### config.mk
export PLATFORM = asap7
export DESIGN_NAME = spectrum_log_mag
export DESIGN_NICKNAME = d
export VERILOG_FILES = /design/src/rtl/spectrum_log_mag.sv
export SDC_FILE = /design/constraint.sdc
export NUM_CORES = 1
export LEC_CHECK = 0
export ABC_AREA = 1
export BUFFER_PORTS_ARGS = -buffer_cell BUFx2_ASAP7_75t_R
export CORE_MARGIN = 1.5
export CORE_UTILIZATION = 65
export CORNER = BC
export DETAILED_ROUTE_END_ITERATION = 10
export PLACE_DENSITY = 0.95
export SLEW_MARGIN = 20
export SYNTH_ARGS = -nofsm -noshare
export SYNTH_HDL_FRONTEND = slang
export SYNTH_SLANG_ARGS = --single-unit
### constraint.sdc
# times in ps, capacitances in fF
create_clock -name clk -period 710 [get_ports clk]
set_clock_uncertainty 5 [all_clocks]
set_input_delay 106.5 -clock clk [delete_from_list [all_inputs] [get_ports clk]]
set_output_delay 106.5 -clock clk [all_outputs]
set_load 2 [all_outputs]
### src/rtl/spectrum_log_mag.sv
// FFT bin stream to 8-bit log2 magnitude-squared codes for the waterfall buffer.
// Four-stage pipeline: square, sum, leading-one log, floor/gain; first OUT_BINS bins per frame kept.

module spectrum_log_code #(
    parameter int MW = 32
) (
    input  logic [MW-1:0] mag2,
    output logic [7:0]    code
);
    // mag2 shifted up by 3 so the three bits under any leading one are addressable
    logic [MW+1:0] ext;
    int            p;
    logic [2:0]    frac;
    int            cv;

    assign ext = {mag2[MW-2:0], 3'b000};

    always_comb begin
        p    = 0;
        frac = 3'b000;
        for (int i = 0; i < MW; i++) begin
            if (mag2[i]) begin
                p    = i;
                frac = {ext[i+2], ext[i+1], ext[i]};
            end
        end
        cv   = 8 * p + int'(frac);
        code = (cv > 255) ? 8'hFF : cv[7:0];
    end
endmodule

module spectrum_log_mag #(
    parameter int N_FFT      = 1024,
    parameter int OUT_BINS   = 512,
    parameter int IN_WIDTH   = 16,
    parameter int FLOOR      = 0,
    parameter int GAIN_SHIFT = 0
) (
    input  logic                       clk,
    input  logic                       rst_n,
    input  logic signed [IN_WIDTH-1:0] fft_re,
    input  logic signed [IN_WIDTH-1:0] fft_im,
    input  logic                       fft_valid,
    input  logic                       fft_last,
    output logic [7:0]                 log_out,
    output logic                       log_valid,
    output logic                       log_last,
    output logic                       frame_err
);
    localparam int MW     = 2 * IN_WIDTH;
    localparam int BW     = (N_FFT > 1) ? $clog2(N_FFT) : 1;
    localparam int STAGES = 4;

    localparam logic [BW:0]   OUT_LIM = (BW+1)'(OUT_BINS);
    localparam logic [BW-1:0] OUT_END = BW'(OUT_BINS - 1);
    localparam logic [BW-1:0] BIN_END = BW'(N_FFT - 1);

    logic [BW-1:0] in_bin;
    logic          bin_end;
    logic          in_fwd;
    logic          in_last;
    logic          in_err;

    // Flags ride alongside the data; bit STAGES-1 is the output slot
    logic [STAGES-1:0] vld_pipe;
    logic [STAGES-1:0] last_pipe;
    logic [STAGES-1:0] err_pipe;

    logic signed [MW-1:0] re_x, im_x;
    logic [MW-1:0]        sq_re, sq_im;
    logic [MW-1:0]        mag2;
    logic [7:0]           code_c, code_q;
    logic [7:0]           lvl;
    int                   scaled;

    assign bin_end = (in_bin == BIN_END);
    assign in_fwd  = fft_valid && ({1'b0, in_bin} < OUT_LIM);
    assign in_last = in_fwd && (fft_last || (in_bin == OUT_END));
    // Short frame (early last) and long frame (missing last) both flag here
    assign in_err  = fft_valid && (fft_last != bin_end);

    always_ff @(posedge clk or negedge rst_n) begin
        if (!rst_n) begin
            in_bin    <= '0;
            vld_pipe  <= '0;
            last_pipe <= '0;
            err_pipe  <= '0;
            log_out   <= '0;
        end else begin
            if (fft_valid)
                in_bin <= (fft_last || bin_end) ? '0 : in_bin + 1'b1;
            vld_pipe  <= {vld_pipe[STAGES-2:0], in_fwd};
            last_pipe <= {last_pipe[STAGES-2:0], in_last};
            err_pipe  <= {err_pipe[STAGES-2:0], in_err};
            if (vld_pipe[STAGES-2])
                log_out <= lvl;
        end
    end

    assign log_valid = vld_pipe[STAGES-1];
    assign log_last  = last_pipe[STAGES-1];
    assign frame_err = err_pipe[STAGES-1];

    assign re_x = MW'(fft_re);
    assign im_x = MW'(fft_im);

    // Datapath needs no reset: qualified by the flag pipes above
    always_ff @(posedge clk) begin
        sq_re  <= $unsigned(re_x * re_x);
        sq_im  <= $unsigned(im_x * im_x);
        mag2   <= sq_re + sq_im;
        code_q <= code_c;
    end

    spectrum_log_code #(.MW(MW)) u_code (
        .mag2 (mag2),
        .code (code_c)
    );

    always_comb begin
        scaled = 0;
        lvl    = 8'h00;
        if (int'(code_q) > FLOOR) begin
            scaled = (int'(code_q) - FLOOR) <<< GAIN_SHIFT;
            lvl    = (scaled > 255) ? 8'hFF : scaled[7:0];
        end
    end
endmodule

### asap7_excerpts/config.mk
# From asap7/config.mk (excerpt)
# The design's config.mk overrides what is set with ?=.
export DONT_USE_CELLS          = *x1p*_ASAP7* *xp*_ASAP7*
export DONT_USE_CELLS          += SDF* ICG*
export IO_PLACER_H             ?= M4
export IO_PLACER_V             ?= M5
export PLACE_DENSITY ?= 0.60
export MIN_ROUTING_LAYER       ?= M2
export MIN_CLK_ROUTING_LAYER   ?= M4
export MAX_ROUTING_LAYER       ?= M7
### asap7_excerpts/tech.lef
# From asap7/lef/asap7_tech_1x_201209.lef (excerpt)
LAYER M1
  TYPE ROUTING ;
  DIRECTION VERTICAL ;
  PITCH 0.036 ;
  WIDTH 0.018 ;
END M1
LAYER M2
  TYPE ROUTING ;
  DIRECTION HORIZONTAL ;
  WIDTH 0.018 ;
  PITCH 0.045 0.036 ;
END M2
LAYER M3
  TYPE ROUTING ;
  DIRECTION VERTICAL ;
  PITCH 0.036 ;
  WIDTH 0.018 ;
END M3
LAYER M4
  TYPE ROUTING ;
  DIRECTION HORIZONTAL ;
  PITCH 0.048 ;
  WIDTH 0.024 ;
END M4
LAYER M5
  TYPE ROUTING ;
  DIRECTION VERTICAL ;
  PITCH 0.048 ;
  WIDTH 0.024 ;
END M5
LAYER M6
  TYPE ROUTING ;
  DIRECTION HORIZONTAL ;
  PITCH 0.064 ;
  WIDTH 0.032 ;
END M6
LAYER M7
  TYPE ROUTING ;
  DIRECTION VERTICAL ;
  PITCH 0.064 ;
  WIDTH 0.032 ;
  TYPE ROUTING ;
  DIRECTION VERTICAL ;
END M7
# From asap7/lef/asap7sc7p5t_28_R_1x_220121a.lef (excerpt)
SITE asap7sc7p5t
  CLASS CORE ;
  SIZE 0.054 BY 0.270 ;
END asap7sc7p5t
### asap7_excerpts/setRC.tcl
# From asap7/setRC.tcl (excerpt)
# Resistance in kohm and capacitance in fF, per um of wire. Final timing uses extracted values instead.
set_layer_rc -layer M2 -resistance 4.62311E-02 -capacitance 1.84542E-01
set_layer_rc -layer M3 -resistance 3.63251E-02 -capacitance 1.53955E-01
set_layer_rc -layer M4 -resistance 2.03083E-02 -capacitance 1.89434E-01
set_layer_rc -layer M5 -resistance 1.93005E-02 -capacitance 1.71593E-01
set_layer_rc -layer M6 -resistance 1.18619E-02 -capacitance 1.76146E-01
set_layer_rc -layer M7 -resistance 1.25311E-02 -capacitance 1.47030E-01
set_wire_rc -signal -resistance 3.23151E-02 -capacitance 1.73323E-01
set_wire_rc -clock -resistance 5.13971E-02 -capacitance 1.44549E-01
### asap7_excerpts/cells.lib
/* Parts of the Liberty data used for synthesis and timing (excerpt, values as in the source). It
   holds, for a selection of cell families, the type with the most total area after synthesis (run
   1). Some cells of the worst setup path after synthesis (run 1) are included. Some of that path's
   arcs have their delay table, in full. Of an arc's conditions, only those that set its delay on
   the path are kept. Further tables are examples, with their first few index points only. All files
   have the units and conditions of the first. Everything else is left out. */
/* asap7/lib/NLDM/asap7sc7p5t_AO_RVT_FF_nldm_211120.lib.gz */
library (asap7sc7p5t_AO_RVT_FF_nldm_211120) {
  delay_model : table_lookup;
  capacitive_load_unit (1,ff);
  leakage_power_unit : "1pW";
  time_unit : "1ps";
  voltage_unit : "1V";
  input_threshold_pct_fall : 50;
  input_threshold_pct_rise : 50;
  nom_temperature : 0;
  nom_voltage : 0.77;
  output_threshold_pct_fall : 50;
  output_threshold_pct_rise : 50;
  slew_lower_threshold_pct_fall : 10;
  slew_lower_threshold_pct_rise : 10;
  slew_upper_threshold_pct_fall : 90;
  slew_upper_threshold_pct_rise : 90;
  operating_conditions (PVT_0P77V_0C) {
    process : 1;
    temperature : 0;
    voltage : 0.77;
  }
  lu_table_template (delay_template_7x7_x1) {
    variable_1 : input_net_transition;
    variable_2 : total_output_net_capacitance;
  }
  cell (AOI211x1_ASAP7_75t_R) {
    area : 0.17496;
    pin (Y) {
      direction : output;
      function : "(!A1 * !B * !C) + (!A2 * !B * !C)";
      timing () {
        related_pin : "B";
        timing_sense : negative_unate;
        timing_type : combinational;
        when : "(!A1 * A2 * !C)";
        cell_fall (delay_template_7x7_x1) {
          index_1 ("5, 10, 20, 40, 80, 160, 320");
          index_2 ("0.72, 1.44, 2.88, 5.76, 11.52, 23.04, 46.08");
          values ( \
            "6.54906, 8.30871, 11.7355, 18.4501, 31.783, 58.3779, 111.588", \
            "8.09396, 9.86091, 13.2801, 20.0345, 33.3394, 59.9182, 113.104", \
            "10.3934, 12.6352, 16.5034, 23.271, 36.5158, 63.0766, 116.215", \
            "13.4433, 16.4471, 21.5133, 29.5156, 42.9439, 69.6797, 122.5", \
            "17.4482, 21.3689, 28.0489, 38.6546, 55.3513, 82.5671, 135.028", \
            "22.7237, 27.8871, 36.6245, 50.7423, 72.9747, 107.189, 161.447", \
            "29.3628, 36.3267, 47.6837, 66.4845, 95.2212, 140.809, 210.362" \
          );
        }
      }
    }
    pin (A1) {
      direction : input;
      capacitance : 0.91577;
    }
    pin (A2) {
      direction : input;
      capacitance : 0.997;
    }
    pin (B) {
      direction : input;
      capacitance : 0.975073;
    }
    pin (C) {
      direction : input;
      capacitance : 1.05968;
    }
  }
}
/* asap7/lib/NLDM/asap7sc7p5t_INVBUF_RVT_FF_nldm_220122.lib.gz */
library (asap7sc7p5t_INVBUF_RVT_FF_nldm_211120) {
  cell (INVx1_ASAP7_75t_R) {
    area : 0.04374;
    leakage_power () {
      value : 32.6162;
    }
    pin (Y) {
      direction : output;
      function : "!A";
    }
    pin (A) {
      direction : input;
      capacitance : 0.683716;
    }
  }
}
/* asap7/lib/NLDM/asap7sc7p5t_OA_RVT_FF_nldm_211120.lib.gz */
library (asap7sc7p5t_OA_RVT_FF_nldm_211120) {
  lu_table_template (delay_template_7x7_x1) {
    variable_1 : input_net_transition;
    variable_2 : total_output_net_capacitance;
  }
  cell (OAI21x1_ASAP7_75t_R) {
    area : 0.11664;
    pin (Y) {
      direction : output;
      function : "(!A1 * !A2) + (!B)";
      timing () {
        related_pin : "A2";
        timing_sense : negative_unate;
        timing_type : combinational;
        cell_rise (delay_template_7x7_x1) {
          index_1 ("5, 10, 20, 40, 80, 160, 320");
          index_2 ("0.72, 1.44, 2.88, 5.76, 11.52, 23.04, 46.08");
          values ( \
            "7.62249, 9.5004, 13.1941, 20.5259, 35.1274, 64.3086, 122.646", \
            "8.79694, 10.7015, 14.4116, 21.754, 36.3768, 65.5727, 123.861", \
            "10.6223, 12.7978, 16.8088, 24.1873, 38.8103, 68.0325, 126.366", \
            "13.2696, 15.9262, 20.5735, 28.794, 43.4584, 72.717, 131.206", \
            "17.2274, 20.5181, 26.2519, 36.0986, 52.9224, 82.4706, 140.835", \
            "23.354, 27.4966, 34.5892, 46.7621, 66.4664, 100.974, 160.968", \
            "32.9131, 38.2257, 47.4283, 62.7154, 87.3468, 128.026, 197.173" \
          );
        }
      }
    }
    pin (A1) {
      direction : input;
      capacitance : 1.23921;
    }
    pin (A2) {
      direction : input;
      capacitance : 1.07892;
    }
    pin (B) {
      direction : input;
      capacitance : 1.37889;
    }
  }
}
/* asap7/lib/NLDM/asap7sc7p5t_SIMPLE_RVT_FF_nldm_211120.lib.gz */
library (asap7sc7p5t_SIMPLE_RVT_FF_nldm_250407) {
  power_lut_template (power_template_7x7) {
    variable_1 : input_transition_time;
    variable_2 : total_output_net_capacitance;
  }
  cell (FAx1_ASAP7_75t_R) {
    area : 0.20412;
    cell_leakage_power : 145.43;
    leakage_power () {
      value : 145.43;
    }
    pin (CON) {
      direction : output;
      function : "(!A * !B) + (!A * !CI) + (!B * !CI)";
      internal_power () {
        related_pin : "CI";
        rise_power (power_template_7x7) {
          index_1 ("5, 10, 20");
          index_2 ("0.72, 1.44");
          values ( \
            "0.563796, 0.567679", \
            "0.555499, 0.561588", \
            "0.542444, 0.551325" \
          );
        }
      }
    }
    pin (SN) {
      direction : output;
      function : "(A * B * !CI) + (A * !B * CI) + (!A * B * CI) + (!A * !B * !CI)";
    }
    pin (A) {
      direction : input;
      capacitance : 2.04328;
    }
    pin (B) {
      direction : input;
      capacitance : 2.24198;
    }
    pin (CI) {
      direction : input;
      capacitance : 1.65129;
    }
  }
  cell (XOR2x2_ASAP7_75t_R) {
    area : 0.16038;
    cell_leakage_power : 157.72;
    leakage_power () {
      value : 157.72;
    }
    pin (Y) {
      direction : output;
      function : "(A * !B) + (!A * B)";
    }
    pin (A) {
      direction : input;
      capacitance : 0.995826;
    }
    pin (B) {
      direction : input;
      capacitance : 1.08174;
    }
  }
}
/* asap7/lib/NLDM/asap7sc7p5t_SEQ_RVT_FF_nldm_220123.lib */
library (asap7sc7p5t_SEQ_RVT_FF_nldm_220123) {
  cell (DFFHQNx1_ASAP7_75t_R) {
    area : 0.2916;
    leakage_power () {
      value : 150.698;
    }
    pin (QN) {
      direction : output;
      function : "IQN";
    }
    pin (CLK) {
      direction : input;
      capacitance : 0.52201;
    }
    pin (D) {
      direction : input;
      capacitance : 0.62135;
    }
    ff (IQN,IQNN) {
      clocked_on : "CLK";
      next_state : "!D";
    }
  }
}
# The excerpt's cells in the synthesized netlist (run 1)
[synth_cell_usage] cell="FAx1" n=331 area_um2=67.564
[synth_cell_usage] cell="XOR2x2" n=357 area_um2=57.256
[synth_cell_usage] cell="INVx1" n=690 area_um2=30.181
[synth_cell_usage] cell="DFFHQNx1" n=102 area_um2=29.743
[synth_cell_usage] cell="OAI21x1" n=48 area_um2=5.599
[synth_cell_usage] cell="AOI211x1" n=7 area_um2=1.225
[synth_cell_usage] cell="types not in the excerpt (33)" n=1279 area_um2=132.838
[synth_cell_usage] cell="total" n=2814 area_um2=324.405

# Slew, load and delay along the worst setup path after synthesis (run 1)
# OpenSTA, ideal clock, no wires.
[synth_launch] path_kind="in2reg" port_arrival_ps=106.5
[synth_path_arcs] cell="BUFx2" pins="A to Y" edge_in_out="rise to rise" input_transition_ps=0.0 output_load_fF=4.59 arc_delay_ps=16.0
[synth_path_arcs] cell="BUFx2" pins="A to Y" edge_in_out="rise to rise" input_transition_ps=16.6 output_load_fF=6.75 arc_delay_ps=23.9
[synth_path_arcs] cell="BUFx2" pins="A to Y" edge_in_out="rise to rise" input_transition_ps=23.0 output_load_fF=5.58 arc_delay_ps=23.8
[synth_path_arcs] cell="AND2x2" pins="B to Y" edge_in_out="rise to rise" input_transition_ps=19.7 output_load_fF=2.24 arc_delay_ps=20.0
[synth_path_arcs] cell="FAx1" pins="B to SN" edge_in_out="rise to fall" input_transition_ps=11.1 output_load_fF=5.14 arc_delay_ps=82.6
[synth_path_arcs] cell="AOI21x1" pins="A1 to Y" edge_in_out="fall to rise" input_transition_ps=74.8 output_load_fF=2.68 arc_delay_ps=23.3
[synth_path_arcs] cell="OA21x2" pins="B to Y" edge_in_out="rise to rise" input_transition_ps=30.1 output_load_fF=1.24 arc_delay_ps=20.0
[synth_path_arcs] cell="AOI21x1" pins="B to Y" edge_in_out="rise to fall" input_transition_ps=10.4 output_load_fF=2.04 arc_delay_ps=9.3
[synth_path_arcs] cell="FAx1" pins="A to CON" edge_in_out="fall to rise" input_transition_ps=25.7 output_load_fF=0.68 arc_delay_ps=18.7
[synth_path_arcs] cell="INVx1" pins="A to Y" edge_in_out="rise to fall" input_transition_ps=26.6 output_load_fF=2.04 arc_delay_ps=13.1
[synth_path_arcs] cell="FAx1" pins="A to SN" edge_in_out="fall to fall" input_transition_ps=16.1 output_load_fF=0.68 arc_delay_ps=29.2
[synth_path_arcs] cell="INVx1" pins="A to Y" edge_in_out="fall to rise" input_transition_ps=20.3 output_load_fF=2.04 arc_delay_ps=13.5
[synth_path_arcs] cell="(+3 left out)"
[synth_path_arcs] cell="XOR2x2" pins="B to Y" edge_in_out="fall to rise" input_transition_ps=38.3 output_load_fF=3.28 arc_delay_ps=35.6
[synth_path_arcs] cell="AND3x1" pins="C to Y" edge_in_out="rise to rise" input_transition_ps=15.0 output_load_fF=0.96 arc_delay_ps=19.3
[synth_path_arcs] cell="AOI211x1" pins="B to Y" edge_in_out="rise to fall" input_transition_ps=10.6 output_load_fF=2.00 arc_delay_ps=11.4
[synth_path_arcs] cell="OAI21x1" pins="A2 to Y" edge_in_out="fall to rise" input_transition_ps=29.4 output_load_fF=2.63 arc_delay_ps=17.8
[synth_path_arcs] cell="AOI21x1" pins="A2 to Y" edge_in_out="rise to fall" input_transition_ps=24.0 output_load_fF=2.76 arc_delay_ps=13.6
[synth_path_arcs] cell="OAI21x1" pins="A2 to Y" edge_in_out="fall to rise" input_transition_ps=18.9 output_load_fF=2.63 arc_delay_ps=15.8
[synth_path_arcs] cell="AOI21x1" pins="A2 to Y" edge_in_out="rise to fall" input_transition_ps=22.3 output_load_fF=2.10 arc_delay_ps=11.8
[synth_path_arcs] cell="NOR2x1" pins="B to Y" edge_in_out="fall to rise" input_transition_ps=16.0 output_load_fF=0.61 arc_delay_ps=8.0
[synth_path_arcs] cell="OA21x2" pins="A1 to Y" edge_in_out="rise to rise" input_transition_ps=10.1 output_load_fF=2.01 arc_delay_ps=18.3
[synth_path_arcs] cell="AOI21x1" pins="A2 to Y" edge_in_out="rise to fall" input_transition_ps=10.5 output_load_fF=2.31 arc_delay_ps=10.4
[synth_path_arcs] cell="NAND2x1" pins="B to Y" edge_in_out="fall to rise" input_transition_ps=16.6 output_load_fF=1.38 arc_delay_ps=11.6
[synth_path_arcs] cell="OAI21x1" pins="B to Y" edge_in_out="rise to fall" input_transition_ps=13.9 output_load_fF=0.62 arc_delay_ps=8.3
[synth_path_end] arrival_ps=673.6 required_ps=694.6 slack_ps=21.1

==> results of run 1 <==
Yosys cell counts, types with 2 or more instances:
cell and n:
AOI21x1 54, OAI22x1 4, OA21x2 67, AND2x2 285
OR4x1 3, AND3x1 50, INVx1 690, BUFx3 2
AOI211x1 7, OAI21x1 48, AO21x1 125, OR3x1 2
DFFASRHQNx1 30, XOR2x1 10, FAx1 331, OR2x2 5
MAJx2 31, BUFx2 96, OA22x2 3, DFFHQNx1 102
XNOR2x2 51, OA211x2 12, AND4x1 2, NOR2x1 185
AOI22x1 12, NAND2x1 158, AO32x1 61, NAND2x2 2
AOI221x1 5, AO22x1 8, XOR2x2 357, AO221x1 9
sequential cells by signal, summed over array words and instances (netlist names):
register   count
code_q         8
mag2          32
sq_im         31
log_out        8
last_pipe      4
sq_re         31
vld_pipe       4
in_bin        10
err_pipe       4
kinds of logic after synthesis:
kind of cell	synth area share, %
xor+xnor	20.7
flops	12.7
fa+ha+maj	22.1
buf+inv	11.6
simple gates	18.9
other cells	0.0135
compound gates	14.0
critical path, stage by stage:
cell	delay, ps
BUFx2	28
NAND2x1	30
FAx1	58
XOR2x2	33
NAND2x1	11
OA21x2	21
INVx1	31
FAx1	61
INVx1	19
FAx1	34
INVx1	16
FAx1	32
INVx1	15
FAx1	54
XOR2x2	39
AND2x2	19
AND2x2	16
OAI21x1	12
AOI21x1	15
OAI21x1	13
NAND2x1	13
XOR2x1	16
routing by layer:
metal  GRT usage (%)  vias up  wire length (um)
M2              23.7    12600              1700
M5              2.50        0               196
M3              30.5     1831              3860
M4              2.47      247               714
M7                 0        -                 0
M1                 -     7733                 -
M6                 0        0                 0
cell type report:
class | instances | area [um^2] | share of cell area [%]
multi-input combinational | 1891 | 246 | 72.5
tie | 30 | 1.31 | 0.387
inverter | 691 | 30.2 | 8.92
timing repair buffer | 84 | 6.91 | 2.04
sequential | 132 | 41.1 | 12.1
clock buffer | 24 | 7.80 | 2.30
tap | 164 | 4.78 | 1.41
clock inverter | 8 | 1.01 | 0.297
metrics by stage:
step / instances / instance area, um^2 / hold slack, ps / worst slack [ps] / util, %
3_5_place_dp: 2992 / 330 / 26.3 / 3.05 / 66.8
3_3_place_gp: 2992 / 330 / 26.3 / 15.2 / 66.8
2_1_floorplan: 2843 / 326 / 25.8 / 21.1 / -
5_1_grt: 3024 / 339 / 23.3 / 31.3 / 68.6
6_report: 3024 / 339 / 21.1 / 44.7 / 68.6
4_1_cts: 3024 / 339 / 23.2 / 53.1 / 68.6
path summary, 6_finish.rpt:
check / startpoint / end / slack (ps) / depth (start not counted)
max in group asynchronous: rst_n / vld_pipe[1] / 620 / 1
setup / recovery: fft_re[5] / sq_re[29] / 45 / 22
hold reg to reg: last_pipe[0] / last_pipe[1] / 21 / 1
setup reg to reg: sq_im[2] / mag2[28] / 279 / 22
min in group asynchronous: rst_n / in_bin[1] / 56 / 1
hold / removal: last_pipe[0] / last_pipe[1] / 21 / 1
==> metrics.txt, run 1 <==
Post-CTS Resized 0; Final setup viols 0; worst hold-check path type flip-flop to flip-flop; DRC viols 0; core area about 490 um^2; layout cell share with drive strength beyond 1 roughly a third; # nets final approximately 3200; Syn Area/Cell around 0.12 um^2; Yosys cell types 39; CTS buffer count 17; die area roughly 640 um^2; Clk Latency, worst-skew pair between 60 and 70 ps; post-synthesis cell count 2814; CP Launch Type primary input; Tot GR Track Use approximately an eighth; share of the synthesized area in the top cell type around a fifth; port bufs between 40 and 50; ant diodes 0; kind of critical path primary input to flip-flop; first-pass iteration count of the detailed router 4; yosys warns 1; number of placement rows a little over 80; largest cells by area after synthesis FAx1 (21%), XOR2x2 (18%), INVx1 (9.3%); Die Y roughly 25 um; commonest non-fill, non-tap cells in the layout INVx1 (690), XOR2x2 (357), FAx1 (331), AND2x2 (285), NOR2x1 (185); I/O pin count 47; dpl hpwl ~5000 um; #FFs+latches synth 132; WL final around 6500 um; grt ovf 0; Top FF cell, synth DFFHQNx1; RSZ-0062 raised after global routing no; setup bufs post-CTS 0; Final Cycle Share between 90 and 100%; largest net degree at the start of global routing 31; Synth area leader FAx1; commonest non-fill, non-tap cell in the layout INVx1; Avg Vias per Cell about 7.4; Chip Width approximately 25 um; Area Growth Syn to Fin 4.45%; clk slew on worst S/H paths 11 ps; Root Buffer BUFx8; Max Slew Vio Count 0; Post-CTS Hold Fix Bufs 0; global-route wire length before repair approximately 11000 um; max cap viols 0; Filler Cells Inserted 1832; minimum clock period about 670 ps; fmax 1.50 GHz; max_slew headroom a little under two thirds; via count between 20000 and 25000; post-route antenna net violation count 0; vias in the first global route around 23000; CP Max Fanout 18; outcome complete, no violations; Total Negative Setup Slacks 0 ps; GPL Wtd Cong 0.614; initial core utilization between 60 and 70%; Iter 0 DRT Violations approximately 510; drt wl/cell between 2 and 2.5 um; H-tree levels 4; kind of end point of the critical path flip-flop; mapped cell area about 320 um^2; measured slew at the worst slew-check pin approximately 120 ps; critical path arrival roughly 710 ps; Synth async-reset ratio 22.7%; Final Hold Fails 0; CTS Buffer Depth 2; sequential element share of the synthesized area between 10 and 15%; clk sink count between 100 and 150; CP required roughly 750 ps; TritonCTS clock tree built
Power of run 1 is left out: the tool's default activity adds up to more than one toggle a clock period on the data nets, which glitch-free logic cannot reach.
==> run 2: changes to the inputs <==
--- a/config.mk
+++ b/config.mk
@@ -15,4 +15,6 @@
 export SLEW_MARGIN = 20
 export SYNTH_ARGS = -nofsm -noshare
 export SYNTH_HDL_FRONTEND = slang
+export SYNTH_HIERARCHICAL = 1
+export SYNTH_MINIMUM_KEEP_SIZE = 0
 export SYNTH_SLANG_ARGS = --single-unit
==> metrics.txt, run 2 <==
outcome complete, no violations; vias in the first global route 23000 (+2.2%); largest cells by area after synthesis FAx1 (20%), XOR2x2 (18%), INVx1 (9.4%); port bufs 46 (unchanged); Final setup viols 0 (unchanged); layout cell share with drive strength beyond 1 31.6% (-0.91 points); synthesized-area fraction occupied by and/or/nand/nor cells 19.2% (+0.30 points); commonest non-fill, non-tap cells in the layout INVx1 (724), XOR2x2 (373), FAx1 (333), AND2x2 (282), NOR2x1 (215); yosys warns 33 (+32); Tot GR Track Use 12.4% (about the same); Syn Area/Cell 0.115 um^2 (-0.65%); Synth async-reset ratio 22.7% (unchanged); core area 509 um^2 (+3.2%); Top FF cell, synth DFFHQNx1; fmax 1.47 GHz (-2.4%); I/O pin count 47 (unchanged); Final Hold Fails 0 (unchanged); Crit path depth 17 (-23%); Largest register FFs 32 (unchanged); via count 23000 (+2.9%); #FFs+latches synth 132 (unchanged); Register-to-Register Path Depth 16 (-27%); kind of critical path primary input to flip-flop; GPL Wtd Cong 0.600 (-2.3%); post-synthesis cell count 2940 (+4.5%); hold-critical path depth 1 (unchanged); share of the synthesized area in the top cell type 20.2% (-0.64 points); critical path arrival 721 ps (+14 ps); CP required 749 ps (-2 ps); clk sink count 132 (unchanged); grt ovf 0 (unchanged); minimum clock period 681 ps (+16.1 ps); biggest regs mag2: 32 flops, sq_im: 31 flops, sq_re: 31 flops; Post-CTS Resized 0 (unchanged); worst hold-check path type flip-flop to flip-flop; ant diodes 0 (unchanged); Post-DP Area 341 um^2 (+3.3%); Clk Latency, worst-skew pair 61 ps (about the same); Max Slew Vio Count 0 (unchanged); cell family with the largest share of critical-path delay adder cells; Area Growth Syn to Fin 3.77%; Die Y 25.8 um (+1.7%); Slowest-stage cell, CP FAx1; Post-CTS Hold Fix Bufs 0 (unchanged); # nets final 3330 (+3.6%); first-pass iteration count of the detailed router 5 (+1); Compound-Gate Fraction of Synth Area 14.6% (+0.52 points); CTS buffer count 17 (unchanged); die area 664 um^2 (+3.3%); largest family of logic cells by synthesized area adder cells; post-synthesis xor/xnor area fraction 20.4% (-0.36 points); max cap viols 0 (unchanged); H-tree levels 4 (unchanged); Final Cycle Share 96.0% (+2.3 points); number of placement rows 83 (+1.2%); CTS Buffer Depth 2 (unchanged); CP Launch Type primary input; most frequent cell after synthesis INVx1; CP dominant cell by count FAx1; post-route antenna net violation count 0 (unchanged); initial core utilization 66.1% (+0.40 points); RSZ-0062 raised after global routing no; Iter 0 DRT Violations 605 (+19%); fin area 349 um^2 (+3.1%); Chip Width 25.8 um (+1.7%); Yosys cell types 44 (+13%); setup bufs post-CTS 0 (unchanged); Top reg by flops mag2; largest net degree at the start of global routing 31 (unchanged); measured slew at the worst slew-check pin 103 ps (-12.8 ps); CP Cell Sequence BUFx2 -> BUFx6f -> AND2x2 -> AO22x1 -> FAx1 -> FAx1 -> FAx1 -> FAx1 -> FAx1 -> NOR2x1 -> NOR2x1 -> AND2x2 -> AO221x1 -> OR2x2 -> AO21x1 -> NAND2x1 -> XOR2x1; Adder-Cell Fraction of Synth Area 21.4% (-0.69 points); commonest non-fill, non-tap cell in the layout INVx1; Max stage delay on crit path 82 ps (+21 ps); kind of end point of the critical path flip-flop; sequential element share of the synthesized area 12.2% (-0.46 points); global-route wire length before repair 11100 um (+3.9%); DRC viols 0 (unchanged); TritonCTS clock tree built; mapped cell area 337 um^2 (+3.8%); clk slew on worst S/H paths 10 ps (about the same); synth cell count leaders INVx1 (724), XOR2x2 (373), FAx1 (333), AND2x2 (282), NOR2x1 (215); CP Buf/Inv Count 2 (-3); Synth area leader FAx1; Avg Vias per Cell 7.33 (-0.87%); max_slew headroom 68.0% (+4.0 points); drt wl/cell 2.15 um (+0.33%); dpl hpwl 5470 um (+8.6%); Root Buffer BUFx8; CP Max Fanout 30 (+12); WL final 6740 um (+4.2%)
## run 2: worst paths after layout
kind,start,slack (ps),endpoint
worst max-delay path,fft_re[15],29,sq_re[30]
max in group asynchronous,rst_n,622,in_bin[5]
worst max register to register,sq_re[2],377,mag2[29]
worst min register to register,err_pipe[0],22,err_pipe[1]
min in group asynchronous,rst_n,51,err_pipe[3]
worst min-delay path,err_pipe[0],22,err_pipe[1]
## run 2: kinds of logic (layout without fill, tap and decap cells)
logic type / count (synthesis) / after routing
adders and majority gates: 364 / 364
xor gates and xnor gates: 427 / 427
other: 2 / 31
buffers and inverters: 848 / 853
and+or+nand+nor: 722 / 722
AOI/OAI and AO/OA: 445 / 445
DFF: 132 / 132
## run 2: routing by layer
| metal | track usage (%) | routed length [um] | vias up |
|---|---|---|---|
| M1 | - | - | 8083 |
| M2 | 24.9 | 1890 | 12800 |
| M3 | 29.2 | 3850 | 1896 |
| M4 | 2.65 | 795 | 234 |
| M5 | 2.70 | 210 | 2 |
| M6 | 0 | 0 | 2 |
| M7 | 0 | 2 | - |
## run 2: layout make-up
type                            instances  area, um^2
Multi-Input combinational cell       1958         254
Fill cell                            1861         160
Sequential cell                       132        41.1
Inverter                              739        32.7
Timing Repair Buffer                   82        6.79
Clock buffer                           21        6.49
Tap cell                              166        4.84
Clock inverter                         11        1.87
Tie cell                               31        1.36
## run 2: worst register-to-register path, stage delays in order (launching register included)
cell      delay, ps
DFFHQNx1         39
INVx1            12
FAx1             17
INVx1            12
FAx1             17
INVx1            15
FAx1             24
OR2x2            22
AOI21x1           9
AO21x1           21
AO21x1           24
AOI21x1          19
OAI21x1          16
AOI21x1          18
OAI21x1          16
AOI21x1          13
XNOR2x2          22
## run 2: through the flow
step | hold slack [ps] | util [%] | setup TNS [ps] | cells | setup WS, ps
5_1_grt | 22.8 | 68.6 | 0 | 3140 | 9.77
4_1_cts | 22.1 | 68.6 | 0 | 3140 | 32.1
3_3_place_gp | 26.0 | 66.9 | -4.19 | 3108 | -3.61
2_1_floorplan | 25.8 | - | 0 | 2969 | 1.06
3_5_place_dp | 26.5 | 66.9 | -47.9 | 3108 | -28.7
6_report | 22.4 | 68.6 | 0 | 3140 | 28.6
Power of run 2 is left out for the same reason.
==> run 3: changes to the inputs <==
--- a/config.mk
+++ b/config.mk
@@ -10,11 +10,13 @@
 export CORE_MARGIN = 1.5
 export CORE_UTILIZATION = 65
 export CORNER = BC
+export CTS_CLUSTER_DIAMETER = 5
 export DETAILED_ROUTE_END_ITERATION = 10
-export PLACE_DENSITY = 0.95
+export PLACE_DENSITY = 0.9
 export SLEW_MARGIN = 20
 export SYNTH_ARGS = -nofsm -noshare
 export SYNTH_HDL_FRONTEND = slang
 export SYNTH_HIERARCHICAL = 1
 export SYNTH_MINIMUM_KEEP_SIZE = 0
 export SYNTH_SLANG_ARGS = --single-unit
+export TNS_END_PERCENT = 20
==> metrics.txt, run 3 (same netlist as run 2, synthesis figures left out) <==
outcome complete, no violations; kind of critical path primary input to flip-flop; GPL Wtd Cong 0.610 (+1.6%); setup bufs post-CTS 0 (unchanged); layout cell share with drive strength beyond 1 31.7% (+0.046 points); H-tree levels 4 (unchanged); commonest non-fill, non-tap cell in the layout INVx1; Largest register FFs 32 (unchanged); max cap viols 0 (unchanged); Post-DP Area 341 um^2 (about the same); critical path arrival 712 ps (-9 ps); minimum clock period 675 ps (-6.87 ps); I/O pin count 47 (unchanged); via count 21900 (-4.8%); Filler Cells Inserted 2243 (+21%); hold path endpoint err_pipe[1]; CTS buffer count 17 (unchanged); M4 WL 644 um (-19%); Avg Vias per Cell 6.97 (-4.9%); CP Buf/Inv Count 2 (unchanged); initial core utilization 66.1% (unchanged); measured slew at the worst slew-check pin 103 ps (+0.871 ps); Post-CTS Hold Fix Bufs 0 (unchanged); drt wl/cell 1.83 um (-15%); fmax 1.48 GHz (+1.0%); kind of end point of the critical path flip-flop; Clk Latency, worst-skew pair 62 ps (about the same); CTS Buffer Depth 2 (unchanged); CP Cell Sequence BUFx2 -> BUFx6f -> AND2x2 -> AO22x1 -> FAx1 -> FAx1 -> FAx1 -> FAx1 -> FAx1 -> NOR2x1 -> NOR2x1 -> AND2x2 -> AO221x1 -> OR2x2 -> AO21x1 -> NAND2x1 -> XOR2x1; largest net degree at the start of global routing 31 (unchanged); M3 WL 3190 um (-17%); Worst R2R Setup Slack 378 ps (about the same); first-pass iteration count of the detailed router 4 (-1); Max Slew Vio Count 0 (unchanged); Top reg by flops mag2; WL final 5760 um (-14%); Slowest-stage cell, CP FAx1; clk sink count 132 (unchanged); CP Max Fanout 28 (-6.7%); top sig layer M6; Hold Crit Start err_pipe[0]; die area 664 um^2 (unchanged); RSZ-0062 raised after global routing no; grt ovf 0 (unchanged); Max stage delay on crit path 83 ps (about the same); commonest non-fill, non-tap cells in the layout INVx1 (724), XOR2x2 (373), FAx1 (333), AND2x2 (282), NOR2x1 (215); Reg area 41.1 um^2 (unchanged); hold-critical path depth 1 (unchanged); worst reg2reg startpoint sq_im[2]; worst hold-check path type flip-flop to flip-flop; core area 509 um^2 (unchanged); Post-CTS Resized 0 (unchanged); port bufs 46 (unchanged); cell family with the largest share of critical-path delay adder cells; M2 Wirelength 1820 um (-3.3%); global-route wire length before repair 9850 um (-11%); # nets final 3332 (+0.060%); Register-to-Register Path Depth 16 (unchanged); Final Hold Fails 0 (unchanged); DRC viols 0 (unchanged); ant diodes 0 (unchanged); number of placement rows 83 (unchanged); biggest regs mag2: 32 flops, sq_im: 31 flops, sq_re: 31 flops; Final Cycle Share 95.0% (-0.97 points); post-route antenna net violation count 0 (unchanged); CP Launch Type primary input; clk slew on worst S/H paths 10 ps (about the same); dpl hpwl 5080 um (-7.0%); fin area 349 um^2 (about the same); TritonCTS clock tree built; Die Y 25.8 um (unchanged); CP required 748 ps (-2 ps); Area Growth Syn to Fin 3.68% (about the same); max_slew headroom 67.7% (-0.27 points); Root Buffer BUFx8; vias in the first global route 21700 (-5.9%); RR Endpoint mag2[31]; Iter 0 DRT Violations 511 (-16%); CP dominant cell by count FAx1; Final setup viols 0 (unchanged); Tot GR Track Use 10.7% (-1.6 points); Multi-input gate area 254 um^2 (unchanged); Chip Width 25.8 um (unchanged)
## run 3: metal layers
metal  global-route usage (%)  vias to the layer above
M6                          0                        0
M2                       23.7                    12300
M1                          -                     8076
M5                       1.37                        2
M7                          0                        -
M4                       2.20                      111
M3                       24.4                     1395
## run 3: area by class of cell
class / count / share of cell area (%)
tie: 31 / 0.388
inverter: 739 / 9.35
sequential: 132 / 11.8
timing repair buffer: 84 / 1.96
clock inverter: 7 / 0.184
clock buffer: 25 / 2.10
multi-input combinational: 1958 / 72.8
tap: 166 / 1.39
## run 3: stage by stage
stage          instances  hold slack [ps]  worst slack, ps  TNS, ps  utilization (%)
2_1_floorplan       2969             25.8             1.06        0                -
3_3_place_gp        3110             26.1            -5.05    -10.6             67.0
3_5_place_dp        3110             26.2            -19.7    -67.5             67.0
4_1_cts             3142             22.8             42.1        0             68.5
5_1_grt             3142             22.7             14.1        0             68.5
6_report            3142             22.4             35.4        0             68.5
## run 3: worst max-delay path by stage
stage,from,to,slack [ps],depth (start not counted)
2_1_floorplan,fft_im[9],sq_im[30],1,21
3_3_place_gp,fft_im[8],sq_im[29],-5,21
3_5_place_dp,fft_im[8],sq_im[29],-20,21
4_1_cts,fft_re[15],sq_re[30],42,17
5_1_grt,fft_re[15],sq_re[30],14,17
6_report,fft_re[15],sq_re[30],35,17
Power of run 3 is left out for the same reason.
